===== config.mk =====
export PLATFORM = asap7
export DESIGN_NAME = inv_rotate_unit
export DESIGN_NICKNAME = d
export VERILOG_FILES = /design/src/rtl/inv_rotate_unit.sv
export SDC_FILE = /design/constraint.sdc
export NUM_CORES = 1
export LEC_CHECK = 0
export ABC_AREA = 0
export BUFFER_PORTS_ARGS = -buffer_cell BUFx2_ASAP7_75t_R
export CORE_ASPECT_RATIO = 0.7
export CORE_UTILIZATION = 54
export CORNER = WC
export DETAILED_ROUTE_END_ITERATION = 6
export GPL_ROUTABILITY_DRIVEN = 0
export PLACE_DENSITY = 0.8
export SLEW_MARGIN = 5
export SYNTH_ARGS = -nofsm -noshare
export SYNTH_HDL_FRONTEND = slang
export SYNTH_SLANG_ARGS = --single-unit

===== constraint.sdc =====
# times in ps, capacitances in fF
create_clock -name clk -period 590 [get_ports clk]
set_input_delay 29.5 -clock clk [delete_from_list [all_inputs] [get_ports clk]]
set_output_delay 29.5 -clock clk [all_outputs]
set_load 3 [all_outputs]

===== src/rtl/inv_rotate_unit.sv =====
// inv_rotate_unit: undoes the encoder's lane rotation over the 25-lane state memory.
// Each lane is fetched, rotated right one bit per clock by its fixed offset, then written back in place.
module inv_rotate_unit #(
    parameter int LANE_W = 64,
    parameter int ADDR_W = 5,
    parameter int CNT_W  = 6
) (
    input  logic              clk,
    input  logic              reset_n,
    input  logic              start,
    output logic              Ready,
    output logic              Done,
    output logic              mem_read,
    output logic              mem_write,
    output logic [ADDR_W-1:0] mem_addr,
    input  logic [LANE_W-1:0] mem_rdata,
    output logic [LANE_W-1:0] mem_wdata
);
    typedef enum logic [3:0] {IDLE, INIT, REQ, FETCH, LOADCNT, ROTATE, WRITE, NEXT, FINISH} state_t;

    state_t            state_q, state_d;
    logic [ADDR_W-1:0] idx_q, idx_d;
    logic [CNT_W-1:0]  rcnt_q, rcnt_d;
    logic [LANE_W-1:0] data_q, data_d;
    logic [5:0]        ofs_raw;
    logic [CNT_W-1:0]  ofs;

    always_comb begin
        ofs_raw = 6'd0;
        case (int'(idx_q))
            1:  ofs_raw = 6'd1;
            2:  ofs_raw = 6'd62;
            3:  ofs_raw = 6'd28;
            4:  ofs_raw = 6'd27;
            5:  ofs_raw = 6'd36;
            6:  ofs_raw = 6'd44;
            7:  ofs_raw = 6'd6;
            8:  ofs_raw = 6'd55;
            9:  ofs_raw = 6'd20;
            10: ofs_raw = 6'd3;
            11: ofs_raw = 6'd10;
            12: ofs_raw = 6'd43;
            13: ofs_raw = 6'd25;
            14: ofs_raw = 6'd39;
            15: ofs_raw = 6'd41;
            16: ofs_raw = 6'd45;
            17: ofs_raw = 6'd15;
            18: ofs_raw = 6'd21;
            19: ofs_raw = 6'd8;
            20: ofs_raw = 6'd18;
            21: ofs_raw = 6'd2;
            22: ofs_raw = 6'd61;
            23: ofs_raw = 6'd56;
            24: ofs_raw = 6'd14;
            default: ofs_raw = 6'd0;
        endcase
    end

    // Offsets reduce mod LANE_W, which for power-of-two widths is a low-bit mask.
    assign ofs = CNT_W'(ofs_raw) & CNT_W'(LANE_W - 1);

    always_comb begin
        state_d = state_q;
        idx_d   = idx_q;
        rcnt_d  = rcnt_q;
        data_d  = data_q;
        case (state_q)
            IDLE:    if (start) state_d = INIT;
            INIT: begin
                idx_d   = '0;
                rcnt_d  = '0;
                data_d  = '0;
                state_d = REQ;
            end
            REQ:     state_d = FETCH;
            FETCH: begin
                data_d  = mem_rdata;
                state_d = LOADCNT;
            end
            LOADCNT: begin
                rcnt_d  = ofs;
                state_d = ROTATE;
            end
            ROTATE: begin
                if (rcnt_q != '0) begin
                    data_d = {data_q[0], data_q[LANE_W-1:1]};
                    rcnt_d = rcnt_q - 1'b1;
                end else begin
                    state_d = WRITE;
                end
            end
            WRITE:   state_d = (idx_q == ADDR_W'(24)) ? FINISH : NEXT;
            NEXT: begin
                idx_d   = idx_q + 1'b1;
                state_d = REQ;
            end
            FINISH:  state_d = IDLE;
            default: state_d = IDLE;
        endcase
    end

    always_ff @(posedge clk or negedge reset_n) begin
        if (!reset_n) begin
            state_q <= IDLE;
            idx_q   <= '0;
            rcnt_q  <= '0;
            data_q  <= '0;
        end else begin
            state_q <= state_d;
            idx_q   <= idx_d;
            rcnt_q  <= rcnt_d;
            data_q  <= data_d;
        end
    end

    assign Ready     = (state_q == IDLE);
    assign Done      = (state_q == FINISH);
    assign mem_read  = (state_q == REQ);
    assign mem_write = (state_q == WRITE);
    assign mem_addr  = idx_q;
    assign mem_wdata = data_q;
endmodule


== Yosys cells after proc, flatten, opt, wreduce, memory -nomap -nowiden ==
Memories as Yosys holds them, arrays and structs flattened.
Index checks and enable logic that the tools add are counted.
Storage, ports and cells
  input bits: 67
  memories kept: 1
  register bits: 79
  ROM bits: 192
Cells by class
  reduce and logical (&&, ||, !) cells: 9
  mux-type cells: 9
  eq/ne operators: 12
  $add $sub $neg: 2
Memory list
  (no name shown): depth 32, width 6, rd ports 1, clocked after Yosys merged registers in 0, wr ports 0, line 30  | case (int'(idx_q))
Operators with widths (count)
  $pmux W64 S3: 1
  $mux W64: 1
  $pmux W4 S7: 1
  $pmux W6 S3: 1
  $eq A4 B3 Y1 const B: 4
  $mux W4: 3
  $pmux W5 S2: 1
  $eq A4 B2 Y1 const B: 2
  $mux W6: 1
  $ne A2 B2 Y1 const B: 3
  $reduce_and A2 Y1: 3
  $reduce_bool A3 Y1: 2
  $reduce_bool A6 Y1: 1
  $sub A6 B1 Y6 const B: 1
  $add A5 B1 Y5 const B: 1
  $eq A5 B5 Y1 const B: 1
  $eq A4 B1 Y1 const B: 1
  $eq A4 B4 Y1 const B: 1
  $logic_not A4 Y1: 1
  $reduce_bool A2 Y1: 1
  $reduce_or A2 Y1: 1

== Depth between registers and ports, before layout ==
Gate-level depths: netlist of the first run.
  word-level depth: 3
  mapped depth: 8
  depth with buffers taken out: 6

== Worst setup path after synthesis of the first run ==
No wires, ideal clock.
  kind: reg-to-reg
  start point: reg rcnt_q[2]
  end point: reg data_q[19], in the netlist mem_wdata[19]
  setup slack: 142.5 ps
  stages on the path, launching flop included: 8
  data required time: 555.6 ps
  arrival time: 413.1 ps
  setup time: 34.4 ps
  cells stage by stage: DFFASRHQNx1 AND4x2 AND3x4 NOR2x2 AOI21x1 BUFx6f AO221x1 OA21x2
On the way
  cells in the longest elaborated chain, start to end: 3
RTL lines
  start: declaration: line 23  | logic [CNT_W-1:0] rcnt_q, rcnt_d;
  start signal: assignment: line 111  | rcnt_q <= rcnt_d;
  $reduce_bool A6 Y1: line 85  | if (rcnt_q != '0) begin
  $ne A2 B2 Y1 (no line)
  $reduce_and A2 Y1 (no line)
  end signal: assignment: line 112  | data_q <= data_d;
  end: declaration: line 24  | logic [LANE_W-1:0] data_q, data_d;
Every way passes these cells.
A chain may end at the register's enable or synchronous reset.

== Final worst setup path of the first run ==
  start point: reg rcnt_q[2]
  end point: reg data_q[56], in the netlist mem_wdata[56]
The elaborated chain is that of the path after synthesis.

==> metrics.md, run 1 <==
| Metric | Value |
|---|---|
| Die height | `roughly 11 um` |
| Critical path endpoint category | `register` |
| Final number of setup-violating endpoints | `0` |
| Share of the synthesized area in the top cell type | `a little under half` |
| Top post-synthesis cells by area | `DFFASRHQNx1 46%, AO221x1 15%, OA21x2 12%` |
| Row count | `33` |
| Via count | `approximately 5800` |
| Final instance area | `roughly 85 um^2` |
| Fin. Hold Viols | `0` |
| Share of cells above drive strength 1 | `55.8%` |
| RR Startpoint | `rcnt_q[2]` |
| RSZ-0062 raised after global routing | `false` |
| Top-count cell post-synth | `DFFASRHQNx1` |
| Number of global-route vias before repair | `~5000` |
| Starting DRT DRC Count | `~340` |
| Chip width | `~15 um` |
| Hold endpoint | `state_q[0]` |
| Critical path's slowest cell | `DFFASRHQNx1` |
| Max transition margin | `roughly 37%` |
| Filler instances | `about 590` |
| Worst hold path type | `input pin to register` |
| Placed cell area | `78.3 um^2` |
| CTS buffer count | `9` |
| Crit Path Max Fanout | `16` |
| Main synth FF type | `DFFASRHQNx1` |
| Period minus WS final | `around 500 ps` |
| R2R Path End | `mem_wdata[56]` |
| Depth of the CTS H-tree | `3` |
| Boundary Pins | `between 100 and 150` |
| Leak | `0.810 uW` |
| Worst R2R Path Depth | `7` |
| Total wire length | `approximately 1600 um` |
| Layout Nets | `between 700 and 800` |
| Outcome | `finished clean` |
| Synth cell count leaders | `79 x DFFASRHQNx1, 75 x OA21x2, 66 x AO221x1` |
| Crit path max-delay family | `compound AO/OA/AOI/OAI gates` |
| Crit path required time | `~650 ps` |
| Sequential area share after synthesis | `roughly 46%` |
| Residual DRC | `0` |
| Worst-skew pair later-pin latency | `approximately 90 ps` |
| Simple-gate share of the synthesized area | `under 10%` |
| CP Data Arrival Time | `around 570 ps` |
| Initial Util | `between 50% and 60%` |
| Distinct cells, synth | `37` |
| Adder-cell share of the synthesized area | `0%` |
| Hold path startpoint | `start` |
| Final antenna-violating net count | `0` |
| Synth Cell Area | `roughly 66 um^2` |
| Tot GR Track Use | `about 11%` |
| Main combinational cell family by area after synthesis | `compound AO/OA/AOI/OAI gates` |
| Number of max-cap violations | `0` |
| Avg Inst Size Synth | `between 0.1 and 0.15 um^2` |
| DP Wirelength | `1070 um` |
| Xor/xnor cell area share of the yosys netlist | `less than 1%` |
| Compound-Gate Fraction of Synth Area | `roughly a third` |
| Clock transition at the registers of the reported paths | `~36 ps` |
| CTS sink cnt | `79` |
| WP buf/inv | `1` |
| Setup TNS | `0 ps` |
| YS warnings | `1` |
| DRT Pass-1 Iters | `6` |
| Crit-path cells | `AND4x2, AND3x4, NOR2x2, AOI21x1, BUFx3, AO221x1, OA21x2` |
| Largest net degree at the start of global routing | `72` |
| Worst path max stage delay | `around 110 ps` |
| Final Max Tran Viols | `0` |
| First-pass GRT wire length | `around 2400 um` |
| CTS tree | `built` |
| Core ar. | `117 um^2` |
| Clock Tree Root | `BUFx4` |
| Hold path depth | `3` |
| Clk_skew | `~6.6 ps` |
| Worst setup SP type | `register` |
| Via density | `7.43` |
| Fmax | `approximately 2.0 GHz` |
| Grt ovf | `0` |
| Drt wl/cell | `between 2 and 2.5 um` |
| Slew @ Worst Pin | `200 ps` |
| Cell type with the largest total area after synthesis | `DFFASRHQNx1` |
| Final Cycle Share | `a little under nine tenths` |
| Cells after synthesis | `437` |
| Input/output buffers | `~140` |
| PD cells | `around 10000 nW/um^2` |
| FFs w/ async S/R, synth | `between 90% and 100%` |
| Register bit total from synthesis | `79` |
| Antenna diodes | `0` |
| WS Path Type | `register to register` |
| Maximum VDD drop | `roughly 0.0033 V` |
| Layout area overhead | `29.6%` |
| R2r setup slk | `87 ps` |
| Die ar. | `about 170 um^2` |
| CTS Buffer Depth | `2` |
[state kept, by name, indices dropped and copies added (netlist names)]
name and count:
state_q 4, mem_addr 5, rcnt_q 6, mem_wdata 64
[worst max-delay path by stage]
stage	endpoint	cells past startpoint	startpoint
final	mem_wdata[56]	7	rcnt_q[2]
after global routing	mem_wdata[0]	7	rcnt_q[2]
after CTS	mem_wdata[60]	7	rcnt_q[2]
after detailed placement	mem_wdata[49]	7	rcnt_q[2]
after global placement	mem_wdata[62]	7	rcnt_q[0]
after floorplan	mem_wdata[19]	7	rcnt_q[2]
[what timing repair did]
action | in CTS | in global routing
hold buffers | 68 | 1
hold endpoints to repair | 103 | 6
setup buffers | 0 | 0
setup endpoints to repair | 0 | 0
[logic make-up after synthesis]
group                     Yosys count
DFF                                79
xor gates and xnor gates            2
other                               1
AOI/OAI and AO/OA                 187
and+or+nand+nor                    47
buffers and inverters             121
[power by group]
part           internal (uW)  switching [uW]  total (uW)
registers                215            33.4         249
clock network           35.3            41.1        76.4
logic                    265             284         550
[layer usage]
metal	up-vias	global-route usage, %	routed length, um
M2	3007	27.9	555
M5	0	3.19	71
M6	0	0	0
M4	94	4.11	257
M1	2037	-	-
M3	615	20.1	694
M7	-	0	0
[cells in the final DEF, fill, tap and decap left out, types with 4 or more instances in the layout]
| cell type | netlist | layout |
|---|---|---|
| AND2x2 | 9 | 9 |
| AND3x1 | 5 | 5 |
| AND4x1 | 5 | 5 |
| AO21x1 | 20 | 19 |
| AO221x1 | 66 | 66 |
| AO32x1 | 12 | 12 |
| AOI21x1 | 4 | 4 |
| BUFx2 | 25 | 213 |
| BUFx3 | 4 | 4 |
| BUFx4 | 4 | 9 |
| DFFASRHQNx1 | 79 | 79 |
| INVx1 | 15 | 15 |
| INVx2 | 60 | 60 |
| INVx3 | 3 | 4 |
| NOR2x1 | 8 | 8 |
| OA21x2 | 75 | 75 |
| OR3x1 | 10 | 10 |
| TIEHIx1 | 1 | 79 |
[worst register-to-register path: stages (launching register included)]
cell         delay [ps]
DFFASRHQNx1         106
AND4x2               74
AND3x4               47
NOR2x2               23
AOI21x1              71
BUFx3                74
AO221x1              46
OA21x2               34
[per-stage QoR]
step | total power (uW) | util (%) | hold WS, ps | instances | setup slack, ps
finish | 875 | 72.6 | 13.0 | 774 | 86.9
global route | 904 | 72.6 | 9.19 | 774 | 75.7
CTS | 871 | 72.6 | 0.154 | 773 | 96.9
detailed placement | 789 | 66.9 | 67.8 | 691 | 103
global placement | 782 | 66.9 | 67.8 | 691 | 110
floorplan | 702 | - | 1.25 | 515 | 142
[layout make-up]
| cell class | count | area (um^2) | share of cell area (%) |
|---|---|---|---|
| repair buffers | 222 | 16.6 | 19.5 |
| inverters | 78 | 4.37 | 5.15 |
| well taps | 66 | 1.92 | 2.27 |
| flip-flops and latches | 79 | 29.9 | 35.3 |
| tie cells | 79 | 3.46 | 4.07 |
| multi-input cells | 236 | 27.1 | 31.9 |
| clock buffers | 12 | 1.40 | 1.65 |
| clock inverters | 2 | 0.175 | 0.206 |
No activity file was read; power rests on OpenSTA's default activity.
==> inputs of run 2 (changes only) <==
--- a/config.mk
+++ b/config.mk
@@ -9,6 +9,8 @@
 export BUFFER_PORTS_ARGS = -buffer_cell BUFx2_ASAP7_75t_R
 export CORE_ASPECT_RATIO = 0.7
+export CORE_MARGIN = 2.5
 export CORE_UTILIZATION = 54
 export CORNER = WC
+export CTS_BUF_LIST = BUFx4_ASAP7_75t_R BUFx8_ASAP7_75t_R BUFx16f_ASAP7_75t_R
 export DETAILED_ROUTE_END_ITERATION = 6
 export GPL_ROUTABILITY_DRIVEN = 0
==> constraint.sdc (replaced) <==
# times in ps, capacitances in fF
create_clock -name clk -period 590 [get_ports clk]
set_input_delay 29.5 -clock clk [delete_from_list [all_inputs] [get_ports clk]]
set_output_delay 29.5 -clock clk [all_outputs]
set_load 1 [all_outputs]
==> metrics.md, run 2 (same netlist as run 1, synthesis figures left out) <==
| Metric | Value |
|---|---|
| Outcome | `finished, violations left` |
| Failing checks | `negative hold slack` |
| Die ar. | `258 um^2` |
| Commonest cells after routing, fill and taps aside | `208 x BUFx2, 79 x DFFASRHQNx1, 79 x TIEHIx1` |
| Antenna diodes | `0` |
| Worst hold path type | `input pin to asynchronous set/reset pin` |
| Tot GR Track Use | `between 8 and 9%` |
| Post-CTS Setup Bufs | `0` |
| CTS sink cnt | `79` |
| First-pass GRT wire length | `2720 um` |
| PD cells | `9740 nW/um^2` |
| Core ar. | `about 120 um^2` |
| Boundary Pins | `140` |
| Final Max Tran Viols | `0` |
| Crit path required time | `about 660 ps` |
| Clock Tree Root | `BUFx4` |
| Worst path max stage delay | `roughly 150 ps` |
| Clk_skew | `approximately 7 ps` |
| Critical path endpoint category | `register` |
| Setup TNS | `0 ps` |
| Switching Power | `approximately 310 uW` |
| Fmax | `between 1.5 and 2 GHz` |
| Grt ovf | `0` |
| Residual DRC | `0` |
| Maximum VDD drop | `0.00293 V` |
| Max transition margin | `between 10% and 20%` |
| Dpl cells | `688` |
| Worst setup SP type | `register` |
| Input/output buffers | `about 140` |
| Drt wl/cell | `about 2.3 um` |
| DRT Pass-1 Iters | `4` |
| # hold bufs at CTS | `66` |
| Layout area overhead | `28.4%` |
| Post-Layout Cell Count | `768` |
| CTS buffer count | `9` |
| CTS Buffer Depth | `2` |
| Commonest non-fill, non-tap cell in the layout | `BUFx2` |
| CP Data Arrival Time | `~570 ps` |
| Crit Path Max Fanout | `64` |
| M3 wire len | `slightly below 800 um` |
| Final number of setup-violating endpoints | `0` |
| Worst-skew pair later-pin latency | `93 ps` |
| Leak | `approximately 0.8 uW` |
| Total wire length | `1790 um` |
| WS Path Type | `register to register` |
| DP Wirelength | `1260 um` |
| Filler instances | `approximately 600` |
| Share of cells above drive strength 1 | `a little under three fifths` |
| Critical path's slowest cell | `DFFASRHQNx1` |
| Period minus WS final | `between 500 and 600 ps` |
| Via count | `about 5700` |
| Row count | `33` |
| Depth of the CTS H-tree | `3` |
| Slew @ Worst Pin | `264 ps` |
| Crit-path cells | `INVx1, AND2x2, AND3x1, BUFx5, AO221x1, OA21x2` |
| M4 wire length | `347 um` |
| Reg power frac | `between 30% and 40%` |
| CTS resizes | `0` |
| Number of global-route vias before repair | `between 5000 and 6000` |
| Sw Ratio | `around two fifths` |
| Total power | `roughly 820 uW` |
| Chip width | `approximately 18 um` |
| Number of max-cap violations | `0` |
| Final Cycle Share | `85.5%` |
| Starting DRT DRC Count | `240` |
| CTS tree | `built` |
| Initial Util | `56.1%` |
| Hold_ws | `-4.14 ps` |
| Core Util, Final | `72.0%` |
| Fin. Hold Viols | `2` |
| Power share of the clock group | `about 8.4%` |
| Die height | `roughly 14 um` |
| DRT M2 WL | `around 570 um` |
| Largest net degree at the start of global routing | `65` |
| RSZ-0062 raised after global routing | `false` |
| Pint | `just over 500 uW` |
| Final antenna-violating net count | `0` |
| Layout Nets | `around 770` |
| Combinational fraction of design power | `between 60% and 70%` |
| Max reg flops | `64` |
| Via density | `between 7 and 8` |
| Clock transition at the registers of the reported paths | `roughly 37 ps` |
## run 2: changes by cell type in the layout (fill, tap and decap cells not counted), sizes merged
| cell | change |
|---|---|
| BUF | -8 |
| INV | +2 |
## run 2: power by group through the flow
stage               clock [uW]  combinational, uW  sequential (uW)
floorplan                    0                410              247
global placement             0                481              256
detailed placement           0                487              257
CTS                       69.7                495              254
global route              73.3                525              257
finish                    69.0                498              253
## run 2: cell type report
class                      count  area [um^2]  share of cell area (%)
timing repair buffer         216         16.0                    19.1
tie                           79         3.46                    4.11
tap                           66         1.92                    2.29
multi-input combinational    236         27.1                    32.1
sequential                    79         29.9                    35.6
inverter                      78         4.37                    5.20
clock buffer                  10         1.09                    1.30
clock inverter                 4        0.277                   0.329
## run 2: final timing paths
check                           startpoint            end  slack [ps]  depth (start not counted)
min in group clk                     start     state_q[0]          12                          3
worst max-delay path            state_q[0]  mem_wdata[18]          85                          6
worst min register to register   rcnt_q[3]      rcnt_q[3]         107                          2
worst max register to register  state_q[0]  mem_wdata[18]          85                          6
max in group asynchronous          reset_n  mem_wdata[32]         408                          3
worst min-delay path               reset_n   mem_wdata[2]          -4                          2
## run 2: routing by layer
layer  part of all wire (%)  global-route usage, %  up-vias
M2                       32                   18.1     2990
M7                        0                      0        -
M3                       43                   14.5      585
M4                       19                   5.36       88
M1                        -                      -     2025
M5                      5.1                   2.43        2
M6                        0                      0        0
## run 2: critical path, delay by kind of cell, from the launching register on
family                 cells  cell delay (ps)
and+or+nand+nor            2               85
AOI/OAI and AO/OA          2              107
buffers and inverters      2              106
DFF                        1              147
## run 2: metrics by stage
step | area [um^2] | setup WS, ps
after floorplan | 68.9 | 143
after global placement | 78.0 | 116
after detailed placement | 78.0 | 112
after CTS | 84.2 | 105
after global routing | 84.2 | 78.0
final | 84.2 | 85.3
